<file path="config.mk">
export PLATFORM = ihp-sg13g2
export DESIGN_NAME = lt24_pixel_arbiter_flat
export DESIGN_NICKNAME = d
export VERILOG_FILES = /design/src/rtl/lt24_pixel_arbiter_if.sv /design/src/rtl/lt24_pixel_arbiter.sv /design/src/flat_wrapper.sv
export SDC_FILE = /design/constraint.sdc
export NUM_CORES = 1
export LEC_CHECK = 0
export CORE_ASPECT_RATIO = 0.7
export CORE_MARGIN = 25
export CORE_UTILIZATION = 50
export DETAILED_ROUTE_END_ITERATION = 10
export DONT_BUFFER_PORTS = 1
export PLACE_DENSITY_LB_ADDON = 0.05
export RECOVER_POWER = 100
export SYNTH_ARGS = -nofsm -noshare
export SYNTH_HDL_FRONTEND = slang
export SYNTH_SLANG_ARGS = --single-unit
</file>
<file path="constraint.sdc">
create_clock -name clock -period 1.42 [get_ports clock]
set_input_delay 0.071 -clock clock [delete_from_list [all_inputs] [get_ports clock]]
set_output_delay 0.071 -clock clock [all_outputs]
set_load 0.02 [all_outputs]
</file>
<file path="src/rtl/lt24_pixel_arbiter_if.sv">
// Requester-side and LT24 pixel-port signals of lt24_pixel_arbiter.
// master is the arbiter's view; slave is the view shared by the requesters and the display driver.
interface lt24_pixel_arbiter_if #(
    parameter int NUM_REQ = 4
);
    localparam int GW = (NUM_REQ > 1) ? $clog2(NUM_REQ) : 1;

    logic [NUM_REQ-1:0]    reqValid;
    logic [8*NUM_REQ-1:0]  reqX;
    logic [9*NUM_REQ-1:0]  reqY;
    logic [16*NUM_REQ-1:0] reqColour;
    logic [NUM_REQ-1:0]    reqAck;

    logic [7:0]            xAddr;
    logic [8:0]            yAddr;
    logic [15:0]           pixelData;
    logic                  pixelWrite;
    logic                  pixelReady;

    logic [GW-1:0]         grantId;
    logic                  busy;
    logic [15:0]           dropCount;

    modport master (
        input  reqValid, reqX, reqY, reqColour, pixelReady,
        output reqAck, xAddr, yAddr, pixelData, pixelWrite, grantId, busy, dropCount
    );

    modport slave (
        output reqValid, reqX, reqY, reqColour, pixelReady,
        input  reqAck, xAddr, yAddr, pixelData, pixelWrite, grantId, busy, dropCount
    );
endinterface

</file>
<file path="src/rtl/lt24_pixel_arbiter.sv">
// Round-robin arbiter sharing the LT24 pixel-write port among NUM_REQ producers;
// one pixel per grant, off-panel pixels are acked, dropped and counted.
module lt24_pixel_arbiter #(
    parameter int NUM_REQ = 4,
    parameter int WIDTH   = 240,
    parameter int HEIGHT  = 320
) (
    input  logic                 clock,
    input  logic                 globalReset_n,
    input  logic                 resetApp,
    lt24_pixel_arbiter_if.master bus
);
    localparam int GW = (NUM_REQ > 1) ? $clog2(NUM_REQ) : 1;
    localparam logic [8:0] X_LIMIT = 9'(WIDTH);
    localparam logic [9:0] Y_LIMIT = 10'(HEIGHT);

    typedef enum logic [1:0] {INIT, ARB, ISSUE, DROP} state_t;

    state_t        state;
    logic          found;
    logic [GW-1:0] pick;
    logic [7:0]    sel_x;
    logic [8:0]    sel_y;
    logic [15:0]   sel_colour;
    logic          in_range;

    // Search starts just after the last winner, so the winner drops to lowest priority.
    // NOTE: every always_comb output gets a default first, so no path can infer a latch.
    always_comb begin
        found = 1'b0;
        pick  = '0;
        for (int k = NUM_REQ; k >= 1; k--) begin
            if (bus.reqValid[(int'(bus.grantId) + k) % NUM_REQ]) begin
                found = 1'b1;
                pick  = GW'((int'(bus.grantId) + k) % NUM_REQ);
            end
        end
    end

    assign sel_x      = bus.reqX[8*int'(pick) +: 8];
    assign sel_y      = bus.reqY[9*int'(pick) +: 9];
    assign sel_colour = bus.reqColour[16*int'(pick) +: 16];
    assign in_range   = ({1'b0, sel_x} < X_LIMIT) && ({1'b0, sel_y} < Y_LIMIT);

    // NOTE: state is updated with non-blocking assignments only, so every register
    // sees pre-edge values regardless of statement order.
    always_ff @(posedge clock or negedge globalReset_n) begin
        if (!globalReset_n) begin
            // NOTE: only control and output registers carry reset; there is no memory here.
            state          <= INIT;
            bus.reqAck     <= '0;
            bus.pixelWrite <= 1'b0;
            bus.xAddr      <= '0;
            bus.yAddr      <= '0;
            bus.pixelData  <= '0;
            bus.dropCount  <= '0;
            bus.busy       <= 1'b1;
            bus.grantId    <= GW'(NUM_REQ - 1);
        end else begin
            bus.reqAck <= '0;
            if (resetApp) begin
                state          <= INIT;
                bus.pixelWrite <= 1'b0;
                bus.busy       <= 1'b1;
            end else begin
                case (state)
                    INIT: begin
                        state    <= ARB;
                        bus.busy <= 1'b0;
                    end
                    ARB: begin
                        if (found) begin
                            bus.grantId <= pick;
                            bus.reqAck  <= NUM_REQ'(1) << pick;
                            bus.busy    <= 1'b1;
                            if (in_range) begin
                                bus.xAddr      <= sel_x;
                                bus.yAddr      <= sel_y;
                                bus.pixelData  <= sel_colour;
                                bus.pixelWrite <= 1'b1;
                                state          <= ISSUE;
                            end else begin
                                if (bus.dropCount != 16'hFFFF)
                                    bus.dropCount <= bus.dropCount + 16'd1;
                                state <= DROP;
                            end
                        end
                    end
                    ISSUE: begin
                        if (bus.pixelReady) begin
                            bus.pixelWrite <= 1'b0;
                            bus.busy       <= 1'b0;
                            state          <= ARB;
                        end
                    end
                    DROP: begin
                        bus.busy <= 1'b0;
                        state    <= ARB;
                    end
                    default: begin
                        bus.pixelWrite <= 1'b0;
                        bus.busy       <= 1'b1;
                        state          <= INIT;
                    end
                endcase
            end
        end
    end
endmodule

</file>
<file path="src/flat_wrapper.sv">
// flat-port wrapper written by rule: the top's interface ports become plain ports
module lt24_pixel_arbiter_flat 
#(
    parameter int NUM_REQ = 4,
    parameter int WIDTH   = 240,
    parameter int HEIGHT  = 320
)
  (clock, globalReset_n, resetApp, bus_reqValid, bus_reqX, bus_reqY, bus_reqColour, bus_pixelReady, bus_reqAck, bus_xAddr, bus_yAddr, bus_pixelData, bus_pixelWrite, bus_grantId, bus_busy, bus_dropCount);
  lt24_pixel_arbiter_if #(.NUM_REQ(NUM_REQ)) bus_i ();
  input  logic clock;
  input  logic globalReset_n;
  input  logic resetApp;
  input wire logic [$bits(bus_i.reqValid)-1:0] bus_reqValid;
  input wire logic [$bits(bus_i.reqX)-1:0] bus_reqX;
  input wire logic [$bits(bus_i.reqY)-1:0] bus_reqY;
  input wire logic [$bits(bus_i.reqColour)-1:0] bus_reqColour;
  input wire logic [$bits(bus_i.pixelReady)-1:0] bus_pixelReady;
  output wire logic [$bits(bus_i.reqAck)-1:0] bus_reqAck;
  output wire logic [$bits(bus_i.xAddr)-1:0] bus_xAddr;
  output wire logic [$bits(bus_i.yAddr)-1:0] bus_yAddr;
  output wire logic [$bits(bus_i.pixelData)-1:0] bus_pixelData;
  output wire logic [$bits(bus_i.pixelWrite)-1:0] bus_pixelWrite;
  output wire logic [$bits(bus_i.grantId)-1:0] bus_grantId;
  output wire logic [$bits(bus_i.busy)-1:0] bus_busy;
  output wire logic [$bits(bus_i.dropCount)-1:0] bus_dropCount;
  assign bus_i.reqValid = bus_reqValid;
  assign bus_i.reqX = bus_reqX;
  assign bus_i.reqY = bus_reqY;
  assign bus_i.reqColour = bus_reqColour;
  assign bus_i.pixelReady = bus_pixelReady;
  assign bus_reqAck = bus_i.reqAck;
  assign bus_xAddr = bus_i.xAddr;
  assign bus_yAddr = bus_i.yAddr;
  assign bus_pixelData = bus_i.pixelData;
  assign bus_pixelWrite = bus_i.pixelWrite;
  assign bus_grantId = bus_i.grantId;
  assign bus_busy = bus_i.busy;
  assign bus_dropCount = bus_i.dropCount;
  lt24_pixel_arbiter #(.NUM_REQ(NUM_REQ), .WIDTH(WIDTH), .HEIGHT(HEIGHT)) u_core (.clock(clock), .globalReset_n(globalReset_n), .resetApp(resetApp), .bus(bus_i));
endmodule
</file>
==> impl_metrics.env, run 1 <==
export IMPL_fin_crit_ns=1.67
export IMPL_final_period_utilization_pct=118
export IMPL_vias=2867
export IMPL_post_route_cells_drive_above_1_share_pct=15.0
export IMPL_yosys_cell_types_count=30
export IMPL_post_synth_cell_area_avg_um2=20.9
export IMPL_power_frac_clock_pct=18.6
export IMPL_die_w_um=188
export IMPL_crit_family="buffers and inverters"
export IMPL_beginning_of_the_worst_hold_path="bus_reqColour[50]"
export IMPL_min_delay_path_depth=2
export IMPL_vias_in_the_first_global_route=3141
export IMPL_synth_fp_nets=460
export IMPL_multiInputGateArea_mm2=0.00334
export IMPL_hold_worst_slack_ns=0.0221
export IMPL_combPwrFrac_pct=34.7
export IMPL_grtUsageTotal_pct=8.36
export IMPL_numPortBuffers=0
export IMPL_fanout_violations=2
export IMPL_chipHeight_um=147
export IMPL_synthCells=320
export IMPL_cp_buffers_inverters=4
export IMPL_gp_routability_congestion=0.629
export IMPL_rsz_0062_raised_after_global_routing="true"
export IMPL_power_density_relative_to_cell_area_mw_per_mm2=956
export IMPL_report_power_total_w=0.00788
export IMPL_timing_max_transition_violations_final=0
export IMPL_fin_nets=560
export IMPL_worst_path_max_delay_cell="sg13g2_nand4_1"
export IMPL_crit_fanout=8
export IMPL_worstPathArrival_ns=1.88
export IMPL_max_clock_freq_mhz=598
export IMPL_grt_antenna_before_repair=0
export IMPL_grt_util_metal3_pct=15.3
export IMPL_drt_antenna_violating_nets=0
export IMPL_grt_first_pass_wirelength_mm=25.0
export IMPL_globalRouteOverflowTotal=0
export IMPL_setup_ws_ns=-0.251
export IMPL_globalRoute_busiestLayer="Metal2"
export IMPL_layout_filler_cells=637
export IMPL_post_synthesis_register_bit_count=59
export IMPL_power_ir_vdd_worst_uv=11000
export IMPL_worst_slew_pin_transition_ns=0.852
export IMPL_netSwitchingFraction_pct=27.4
export IMPL_clockBufferDepth=2
export IMPL_worstRegToRegCells=11
export IMPL_internal_power_w=0.00572
export IMPL_detail_routed_net_length_per_standard_cell_um=40.7
export IMPL_core_rowCount=25
export IMPL_gr_usage_metal2_pct=18.4
export IMPL_worstSkewPairLatency_ns=0.33
export IMPL_tap_cells=0
export IMPL_startpoint="u_core.bus.grantId[0]"
export IMPL_switching_power_w=0.00216
export IMPL_worst_path_clk_slew_ns=0.03
export IMPL_run_status="complete, but fails checks"
export IMPL_startpoint_type="register"
export IMPL_grt_use_metal4_pct=0
export IMPL_io_pins=197
export IMPL_finalCoreUtilization_pct=63.3
export IMPL_routed_wire_length_mm=17.6
export IMPL_seq_power_share_pct=46.7
export IMPL_mappedNetlistArea_mm2=0.00670
export IMPL_cp_end_kind="register"
export IMPL_crit_chain="nand2_2 > o21ai_1 > a221oi_1 > buf_4 > mux4_1 > nand4_1 > buf_8 > nand3_1 > buf_8 > buf_8 > mux2_1"
export IMPL_violations="max-fanout violations, negative setup slack"
export IMPL_floorplan_initialDensity_pct=51.4
export IMPL_placeableCoreArea_mm2=0.0130
export IMPL_drt_iter0_markers=229
export IMPL_min_path_type="input pin to register"
export IMPL_cellLeakagePower_nw=362
export IMPL_setup_viol_count_final=51
export IMPL_final_seq_area_mm2=0.00290
export IMPL_cts_inserted_buffers=17
export IMPL_synth_warnings=1
export IMPL_instance_count_on_the_critical_path=11
export IMPL_seq_area_frac_synth_pct=43.2
export IMPL_design_die_area_mm2=0.0277
export IMPL_hold_violations=0
export IMPL_post_route_drc_count=0
export IMPL_dpl_hpwl_mm=13.9
export IMPL_maximum_number_of_pins_on_one_net_before_global_route_repair=60
export IMPL_dr_pass1_iterations=4
export IMPL_max_stage_delay_ns=0.21
export IMPL_rr_startpoint="u_core.bus.grantId[0]"
export IMPL_htree_num_levels=4
export IMPL_path_class="register to register"
export IMPL_clock_tree_from_tritoncts="built"
export IMPL_areaGrowthSynthToFinish_pct=23.1
export IMPL_finalClockSkew_ns=0.00502
export IMPL_cts_sinks=59
export IMPL_clk_root_buffer_cell="sg13g2_buf_4"
export IMPL_max_cap_violations=0
export IMPL_crit_path_frequent_cell="sg13g2_buf_8"
export IMPL_n_antenna_cell=0
export IMPL_required_time_of_the_critical_path_ns=1.63
export IMPL_max_slew_margin_pct=66.0
export IMPL_drt_vias_per_instance=6.62
[worst reg2reg max path, stage delays in order, from the launching register on]
cell             delay, ns
sg13g2_dfrbpq_2       0.19
sg13g2_nand2_2        0.03
sg13g2_o21ai_1        0.05
sg13g2_a221oi_1       0.17
sg13g2_buf_4          0.17
sg13g2_mux4_1         0.18
sg13g2_nand4_1        0.21
sg13g2_buf_8          0.14
sg13g2_nand3_1        0.06
sg13g2_buf_8          0.11
sg13g2_buf_8          0.09
sg13g2_mux2_1         0.15
[kinds of logic after synthesis]
logic type / after synthesis / share of synthesized area, %
AOI/OAI and AO/OA: 56 / 8.29
xor gates and xnor gates: 2 / 0.433
buffers and inverters: 46 / 7.37
DFF: 59 / 43.2
muxes: 68 / 28.6
and+or+nand+nor: 89 / 12.2
[synth_stat cells, drive strengths merged]
cell / number / area [µm²]
nand2b: 7 / 63.5
a21oi: 5 / 45.4
nand3: 9 / 81.6
xnor2: 2 / 29.0
nand2: 15 / 112
and2: 2 / 18.1
a21o: 11 / 140
nor4: 8 / 87.1
mux2: 34 / 617
nor2b: 1 / 9.07
and3: 2 / 25.4
a22oi: 1 / 10.8
buf: 27 / 388
dfrbpq: 59 / 2890
a221oi: 1 / 14.5
o21ai: 38 / 345
or3: 3 / 38.1
nor3: 14 / 127
nand4: 6 / 65.3
nor2: 15 / 109
mux4: 34 / 1300
and4: 3 / 43.5
inv: 19 / 105
or2: 4 / 36.3
[power groups by stage]
stage	Combinational [W]	Sequential, W	Clock, W
2_1_floorplan	0.00181	0.00363	0
3_3_place_gp	0.00239	0.00373	0
3_5_place_dp	0.00241	0.00371	0
4_1_cts	0.00259	0.00370	0.00150
5_1_grt	0.00294	0.00375	0.00158
6_report	0.00274	0.00368	0.00147
[state kept, by name, summed over array words and instances (netlist names), 2 cells and up]
| register | cells |
|---|---|
| u_core.bus.dropCount | 16 |
| u_core.bus.grantId | 2 |
| u_core.bus.pixelData | 16 |
| u_core.bus.reqAck | 4 |
| u_core.bus.xAddr | 8 |
| u_core.bus.yAddr | 9 |
| u_core.state | 2 |
[placed cells by master, fill, tap and decap left out, types with 3 or more instances in the layout]
cell	count
sg13g2_o21ai_1	38
sg13g2_buf_1	63
sg13g2_dlygate4sd3_1	20
sg13g2_buf_16	3
sg13g2_nor4_1	8
sg13g2_or2_1	4
sg13g2_nand3_1	9
sg13g2_a21oi_2	4
sg13g2_mux4_1	34
sg13g2_dfrbpq_1	54
sg13g2_nor3_1	14
sg13g2_buf_2	11
sg13g2_nand2_1	13
sg13g2_buf_8	33
sg13g2_a21o_1	11
sg13g2_or3_1	3
sg13g2_nand2b_1	7
sg13g2_nor2_1	15
sg13g2_mux2_1	34
sg13g2_dfrbpq_2	5
sg13g2_nand4_1	6
sg13g2_buf_4	5
sg13g2_inv_1	23
[final cells by class]
class | count | area share (%)
Multi-Input combinational cell | 215 | 40.5
Sequential cell | 59 | 35.2
Timing Repair Buffer | 108 | 17.1
Clock buffer | 27 | 5.64
Inverter | 19 | 1.28
Clock inverter | 5 | 0.330
[path summary, 6_finish.rpt]
path | endpoint | slack (ns)
setup / recovery | u_core.bus.pixelData[6] | -0.25
hold / removal | u_core.bus.pixelData[2] | 0.02
setup reg to reg | u_core.bus.pixelData[6] | -0.25
hold reg to reg | u_core.bus.pixelData[14] | 0.39
max in group asynchronous | u_core.bus.reqAck[2] | 0.34
min in group asynchronous | u_core.bus.yAddr[4] | 1.03
[repair_timing]
action | CTS | global route
gates cloned | 0 | 0
setup buffers | 13 | 5
endpoints found under the setup margin | 51 | 52
resized for setup | 20 | 14
pin swaps | 3 | 13
hold buffers | 7 | 14
endpoints found under the hold margin | 65 | 67
[metal layers]
layer | wire, µm | up-vias
Metal4 | 138 | 0
Metal2 | 8670 | 1329
Metal5 | 0 | -
Metal3 | 8820 | 40
Metal1 | - | 1498
[per-stage QoR]
step                      worst slack (ns)  area, µm²  cells  setup TNS (ns)
after floorplan                     -0.134       6710    320           -4.17
after global placement              -0.260       7080    366          -10.10
after detailed placement            -0.267       7080    366          -11.31
after CTS                           -0.246       7910    417          -10.81
after global routing                -0.323       8240    433          -14.69
final                               -0.251       8240    433          -10.94
No activity file was read; power rests on OpenSTA's default activity.
==> inputs of run 2 (changes only) <==
--- a/config.mk
+++ b/config.mk
@@ -7,7 +7,7 @@
 export LEC_CHECK = 0
 export CORE_ASPECT_RATIO = 0.7
 export CORE_MARGIN = 25
-export CORE_UTILIZATION = 50
+export CORE_UTILIZATION = 57
 export DETAILED_ROUTE_END_ITERATION = 10
 export DONT_BUFFER_PORTS = 1
 export PLACE_DENSITY_LB_ADDON = 0.05
==> impl_metrics.env, run 2 (same netlist as run 1, synthesis figures left out) <==
export IMPL_setup_ws_ns=-0.137
export IMPL_finished_layout_cells=410
export IMPL_vias=2786
export IMPL_areaGrowthSynthToFinish_pct=16.2
export IMPL_final_period_utilization_pct=110
export IMPL_cts_sinks=59
export IMPL_fin_crit_ns=1.56
export IMPL_hold_violations=0
export IMPL_placeableCoreArea_mm2=0.0112
export IMPL_detail_routed_net_length_per_standard_cell_um=41.2
export IMPL_dpl_hpwl_mm=13.8
export IMPL_metal4_wirelength_um=202
export IMPL_numPortBuffers=0
export IMPL_io_pins=197
export IMPL_layout_cells_most_common="sg13g2_buf_1"
export IMPL_largest_registers="u_core.bus.dropCount x16, u_core.bus.pixelData x16, u_core.bus.yAddr x9"
export IMPL_grt_antenna_before_repair=0
export IMPL_crit_fanout=6
export IMPL_max_stage_delay_ns=0.26
export IMPL_maximum_number_of_pins_on_one_net_before_global_route_repair=60
export IMPL_power_density_relative_to_cell_area_mw_per_mm2=978
export IMPL_post_route_drc_count=0
export IMPL_design_die_area_mm2=0.0253
export IMPL_core_rowCount=23
export IMPL_max_clock_freq_mhz=642
export IMPL_worstSkewPairLatency_ns=0.33
export IMPL_globalRouteOverflowTotal=0
export IMPL_dr_wl_metal3_mm=8.20
export IMPL_dr_pass1_iterations=4
export IMPL_rsz_0062_raised_after_global_routing="true"
export IMPL_clock_tree_from_tritoncts="built"
export IMPL_cellLeakagePower_nw=268
export IMPL_startpoint_type="register"
export IMPL_power_ir_vdd_worst_uv=8790
export IMPL_fanout_violations=2
export IMPL_path_class="register to register"
export IMPL_worst_path_max_delay_cell="sg13g2_and4_2"
export IMPL_die_w_um=180
export IMPL_tap_cells=0
export IMPL_cp_end_kind="register"
export IMPL_fin_nets=537
export IMPL_gp_routability_congestion=0.595
export IMPL_metal2_wl_mm=8.51
export IMPL_violations="max-fanout violations, negative setup slack"
export IMPL_layout_cells_most_common_list="sg13g2_buf_1, sg13g2_dfrbpq_1, sg13g2_o21ai_1"
export IMPL_clk_root_buffer_cell="sg13g2_buf_4"
export IMPL_post_route_cells_drive_above_1_share_pct=13.9
export IMPL_floorplan_initialDensity_pct=59.9
export IMPL_setup_viol_count_final=51
export IMPL_n_antenna_cell=0
export IMPL_worst_slew_pin_transition_ns=0.822
export IMPL_run_status="complete, but fails checks"
export IMPL_required_time_of_the_critical_path_ns=1.63
export IMPL_grtUsageTotal_pct=8.86
export IMPL_min_path_type="input pin to register"
export IMPL_grt_first_pass_wirelength_mm=23.7
export IMPL_dp_cells=362
export IMPL_chipHeight_um=141
export IMPL_cts_inserted_buffers=17
export IMPL_layout_filler_cells=509
export IMPL_drt_antenna_violating_nets=0
export IMPL_max_cap_violations=0
export IMPL_clockBufferDepth=2
export IMPL_drt_iter0_markers=186
export IMPL_htree_num_levels=4
export IMPL_max_slew_margin_pct=67.2
export IMPL_worst_path_clk_slew_ns=0.03
export IMPL_vias_in_the_first_global_route=3013
export IMPL_tns_ns=-5.65
export IMPL_timing_max_transition_violations_final=0
export IMPL_finalClockSkew_ns=0.00429
export IMPL_hold_worst_slack_ns=0.0251
export IMPL_routed_wire_length_mm=16.9
export IMPL_drt_vias_per_instance=6.80
export IMPL_crit_chain="nand2_2 > o21ai_1 > a221oi_1 > buf_8 > mux4_1 > buf_2 > and4_2 > buf_8 > a21o_1 > nand2_2"
export IMPL_worstPathArrival_ns=1.77
[run 2: changes by cell type in the layout (fill, tap and decap cells not counted), sizes merged]
| cell | delta |
|---|---|
| dlygate4sd3 | -16 |
| buf | -7 |
[run 2: path summary, 6_finish.rpt]
path                            slack, ns                  start                  endpoint  cells past startpoint
min in group asynchronous            1.02          globalReset_n   u_core.bus.pixelData[3]                      2
worst min-delay path                 0.03      bus_reqColour[55]   u_core.bus.pixelData[7]                      2
max in group asynchronous            0.35          globalReset_n       u_core.bus.xAddr[3]                      2
worst max-delay path                -0.14  u_core.bus.grantId[0]  u_core.bus.dropCount[11]                     10
worst min register to register       0.32        u_core.bus.busy           u_core.bus.busy                      2
worst max register to register      -0.14  u_core.bus.grantId[0]  u_core.bus.dropCount[11]                     10
[run 2: where the power goes]
group	internal, W	switching, W
Clock	0.000936	0.000520
Combinational	0.00151	0.000988
Sequential	0.00309	0.000573
[run 2: layer usage]
metal | vias to the layer above | GRT usage, % | share of wire [%]
Metal4 | 0 | 0.0894 | 1.2
Metal1 | 1451 | - | -
Metal5 | - | 0 | 0
Metal2 | 1290 | 20.5 | 50
Metal3 | 45 | 15.4 | 48
[run 2: stage by stage]
stage	utilization [%]	setup slack, ns	area (µm²)	power (W)
floorplan	-	-0.134	6710	0.00544
global placement	62.3	-0.152	6970	0.00599
detailed placement	62.3	-0.198	6970	0.00602
CTS	68.8	-0.158	7690	0.00762
global route	69.6	-0.226	7780	0.00798
finish	69.6	-0.137	7780	0.00761
[run 2: repair_timing]
action                                 4_1_cts  5_1_grt
hold buffers                                 3        2
endpoints found under the hold margin       64       59
setup buffers                               13        0
resized for setup                           19        9
pin swaps                                    4       13
setup endpoints to repair                   51       51
[run 2: cell type report]
type | count | area, µm² | share of cell area [%]
multi-input combinational | 215 | 3340 | 42.9
timing repair buffer | 85 | 949 | 12.2
inverter | 19 | 105 | 1.35
sequential | 59 | 2900 | 37.2
clock buffer | 27 | 464 | 5.97
clock inverter | 5 | 27.2 | 0.350
[run 2: critical path, delay by kind of cell, from the launching register on]
family	cells	cell delay [ns]
compound gates	3	0.39
mux	1	0.17
simple gates	3	0.33
buf+inv	3	0.36
flops	1	0.19
==> inputs of run 3 (changes only) <==
--- a/config.mk
+++ b/config.mk
@@ -10,6 +10,7 @@
 export CORE_UTILIZATION = 57
 export DETAILED_ROUTE_END_ITERATION = 10
 export DONT_BUFFER_PORTS = 1
+export GPL_TIMING_DRIVEN = 0
 export PLACE_DENSITY_LB_ADDON = 0.05
 export RECOVER_POWER = 100
 export SYNTH_ARGS = -nofsm -noshare
==> impl_metrics.env, run 3 (same netlist as run 1, synthesis figures left out) <==
export IMPL_run_status="complete, but fails checks"
export IMPL_violations="max-fanout violations, negative setup slack"
export IMPL_post_route_cells_drive_above_1_share_pct=16.0
export IMPL_drt_iter0_markers=209
export IMPL_core_rowCount=23
export IMPL_dr_wl_metal3_mm=8.83
export IMPL_grt_util_metal3_pct=16.3
export IMPL_reg2reg_setup_slack_ns=-0.29
export IMPL_maximum_number_of_pins_on_one_net_before_global_route_repair=60
export IMPL_gp_routability_congestion=0.596
export IMPL_crit_chain="nand2_2 > o21ai_1 > a221oi_1 > buf_2 > buf_1 > mux4_1 > nand4_1 > nand3_1 > buf_8 > buf_16 > buf_16 > mux2_1"
export IMPL_grt_first_pass_wirelength_mm=25.4
export IMPL_layout_cells_most_common_list="sg13g2_dfrbpq_1, sg13g2_buf_1, sg13g2_o21ai_1"
export IMPL_metal4_wirelength_um=249
export IMPL_rr_startpoint="u_core.bus.grantId[0]"
export IMPL_htree_num_levels=4
export IMPL_max_slew_margin_pct=90.3
export IMPL_cts_inserted_buffers=17
export IMPL_min_delay_path_depth=2
export IMPL_numPortBuffers=0
export IMPL_grt_use_metal4_pct=0
export IMPL_worst_slew_pin_transition_ns=0.243
export IMPL_crit_path_frequent_cell="sg13g2_buf_16"
export IMPL_final_seq_area_mm2=0.00289
export IMPL_design_die_area_mm2=0.0253
export IMPL_dpl_hpwl_mm=14.4
export IMPL_n_antenna_cell=0
export IMPL_cellLeakagePower_nw=253
export IMPL_min_path_type="input pin to register"
export IMPL_dpl_instance_area_mm2=0.00685
export IMPL_cp_end_kind="register"
export IMPL_fanout_violations=1
export IMPL_power_density_relative_to_cell_area_mw_per_mm2=964
export IMPL_post_route_cell_area_mm2=0.00826
export IMPL_dr_pass1_iterations=4
export IMPL_metal2_wl_mm=9.30
export IMPL_globalRoute_busiestLayer="Metal2"
export IMPL_routed_wire_length_mm=18.4
export IMPL_layout_cells_most_common="sg13g2_dfrbpq_1"
export IMPL_multiInputGateArea_mm2=0.00334
export IMPL_io_pins=197
export IMPL_placeableCoreArea_mm2=0.0112
export IMPL_path_class="register to register"
export IMPL_worstPathArrival_ns=1.91
export IMPL_floorplan_initialDensity_pct=59.9
export IMPL_worst_path_clk_slew_ns=0.03
export IMPL_timing_max_transition_violations_final=0
export IMPL_clock_tree_from_tritoncts="built"
export IMPL_power_ir_vdd_worst_uv=7930
export IMPL_max_cap_violations=0
export IMPL_required_time_of_the_critical_path_ns=1.62
export IMPL_layout_filler_cells=469
export IMPL_hold_violations=0
export IMPL_grtUsageTotal_pct=9.58
export IMPL_die_w_um=180
export IMPL_tap_cells=0
export IMPL_min_delay_worst_endpoint="u_core.bus.pixelData[6]"
export IMPL_worstSkewPairLatency_ns=0.33
export IMPL_fin_crit_ns=1.71
export IMPL_worst_path_max_delay_cell="sg13g2_mux4_1"
export IMPL_crit_reg2reg_capture="u_core.bus.yAddr[4]"
export IMPL_post_route_drc_count=0
export IMPL_globalRouteOverflowTotal=0
export IMPL_drt_vias_per_instance=6.97
export IMPL_fin_nets=545
export IMPL_largest_registers="u_core.bus.dropCount x16, u_core.bus.pixelData x16, u_core.bus.yAddr x9"
export IMPL_report_power_total_w=0.00797
export IMPL_vias=2915
export IMPL_final_period_utilization_pct=120
export IMPL_chipHeight_um=141
export IMPL_vias_in_the_first_global_route=3012
export IMPL_rsz_0062_raised_after_global_routing="true"
export IMPL_beginning_of_the_worst_hold_path="bus_reqColour[54]"
export IMPL_startpoint_type="register"
export IMPL_gr_usage_metal2_pct=22.6
export IMPL_drt_antenna_violating_nets=0
export IMPL_crit_fanout=8
export IMPL_worstRegToRegCells=12
export IMPL_max_stage_delay_ns=0.27
export IMPL_clk_root_buffer_cell="sg13g2_buf_4"
export IMPL_max_clock_freq_mhz=585
export IMPL_detail_routed_net_length_per_standard_cell_um=44.0
export IMPL_finalClockSkew_ns=0.00652
export IMPL_setup_viol_count_final=51
export IMPL_grt_antenna_before_repair=0
export IMPL_setup_ws_ns=-0.290
export IMPL_areaGrowthSynthToFinish_pct=23.4
export IMPL_clockBufferDepth=2
export IMPL_cts_sinks=59
## run 3: changes by cell type in the layout (fill, tap and decap cells not counted), sizes merged
| cell | previous run | this run |
|---|---|---|
| buf | 108 | 109 |
| dlygate4sd3 | 4 | 11 |
## run 3: power by group
part | total, W | switching [W] | internal (W)
logic | 0.00272 | 0.000994 | 0.00173
registers | 0.00377 | 0.000692 | 0.00308
clock network | 0.00147 | 0.000534 | 0.000937
total | 0.00797 | 0.00222 | 0.00575
## run 3: worst max-delay path by stage
| stage | cells past startpoint | slack [ns] | from | end |
|---|---|---|---|---|
| 5_1_grt | 13 | -0.39 | u_core.bus.grantId[0] | u_core.bus.yAddr[4] |
| 3_3_place_gp | 10 | -0.39 | u_core.bus.grantId[1] | u_core.bus.pixelData[12] |
| 2_1_floorplan | 12 | -0.13 | u_core.bus.grantId[0] | u_core.bus.pixelData[11] |
| 3_5_place_dp | 14 | -0.88 | u_core.bus.grantId[0] | u_core.bus.dropCount[5] |
| 4_1_cts | 13 | -0.30 | u_core.bus.grantId[0] | u_core.bus.yAddr[4] |
| 6_report | 12 | -0.29 | u_core.bus.grantId[0] | u_core.bus.yAddr[4] |
## run 3: routing by layer
layer / share of wire, % / vias to the layer above
Metal1: - / 1464
Metal2: 51 / 1396
Metal3: 48 / 55
Metal4: 1.4 / 0
Metal5: 0 / -
## run 3: final cells by class
class,count,area share [%]
clock inverters,5,0.329
repair buffers,69,12.2
clock buffers,27,5.62
multi-input cells,215,40.4
flip-flops and latches,59,35.0
plain buffers,24,5.16
inverters,19,1.27
## run 3: timing repair
item                       4_1_cts  5_1_grt
setup endpoints to repair       57       55
setup buffers                   22        5
gates cloned                     0        0
hold buffers                     4        7
resized for setup               60       12
pin swaps                       15        5
hold endpoints to repair        64        3
## run 3: critical path, delay by kind of cell (launching register included)
family	cells	cell delay, ns
multiplexers	2	0.41
AND/OR/NAND/NOR	3	0.23
AO/OA/AOI/OAI	2	0.19
buffers and inverters	5	0.56
flip-flops	1	0.20
## run 3: per-stage QoR
stage / TNS (ns) / cells / setup slack [ns] / hold WS [ns] / utilization (%)
floorplan: -4.17 / 320 / -0.134 / 0.168 / -
global placement: -17.00 / 320 / -0.392 / 0.196 / 60.0
detailed placement: -39.24 / 340 / -0.877 / 0.204 / 61.3
CTS: -28.77 / 396 / -0.298 / 0.00473 / 71.5
global route: -17.72 / 418 / -0.394 / 0.0000576 / 73.9
finish: -12.48 / 418 / -0.290 / 0.0201 / 73.9
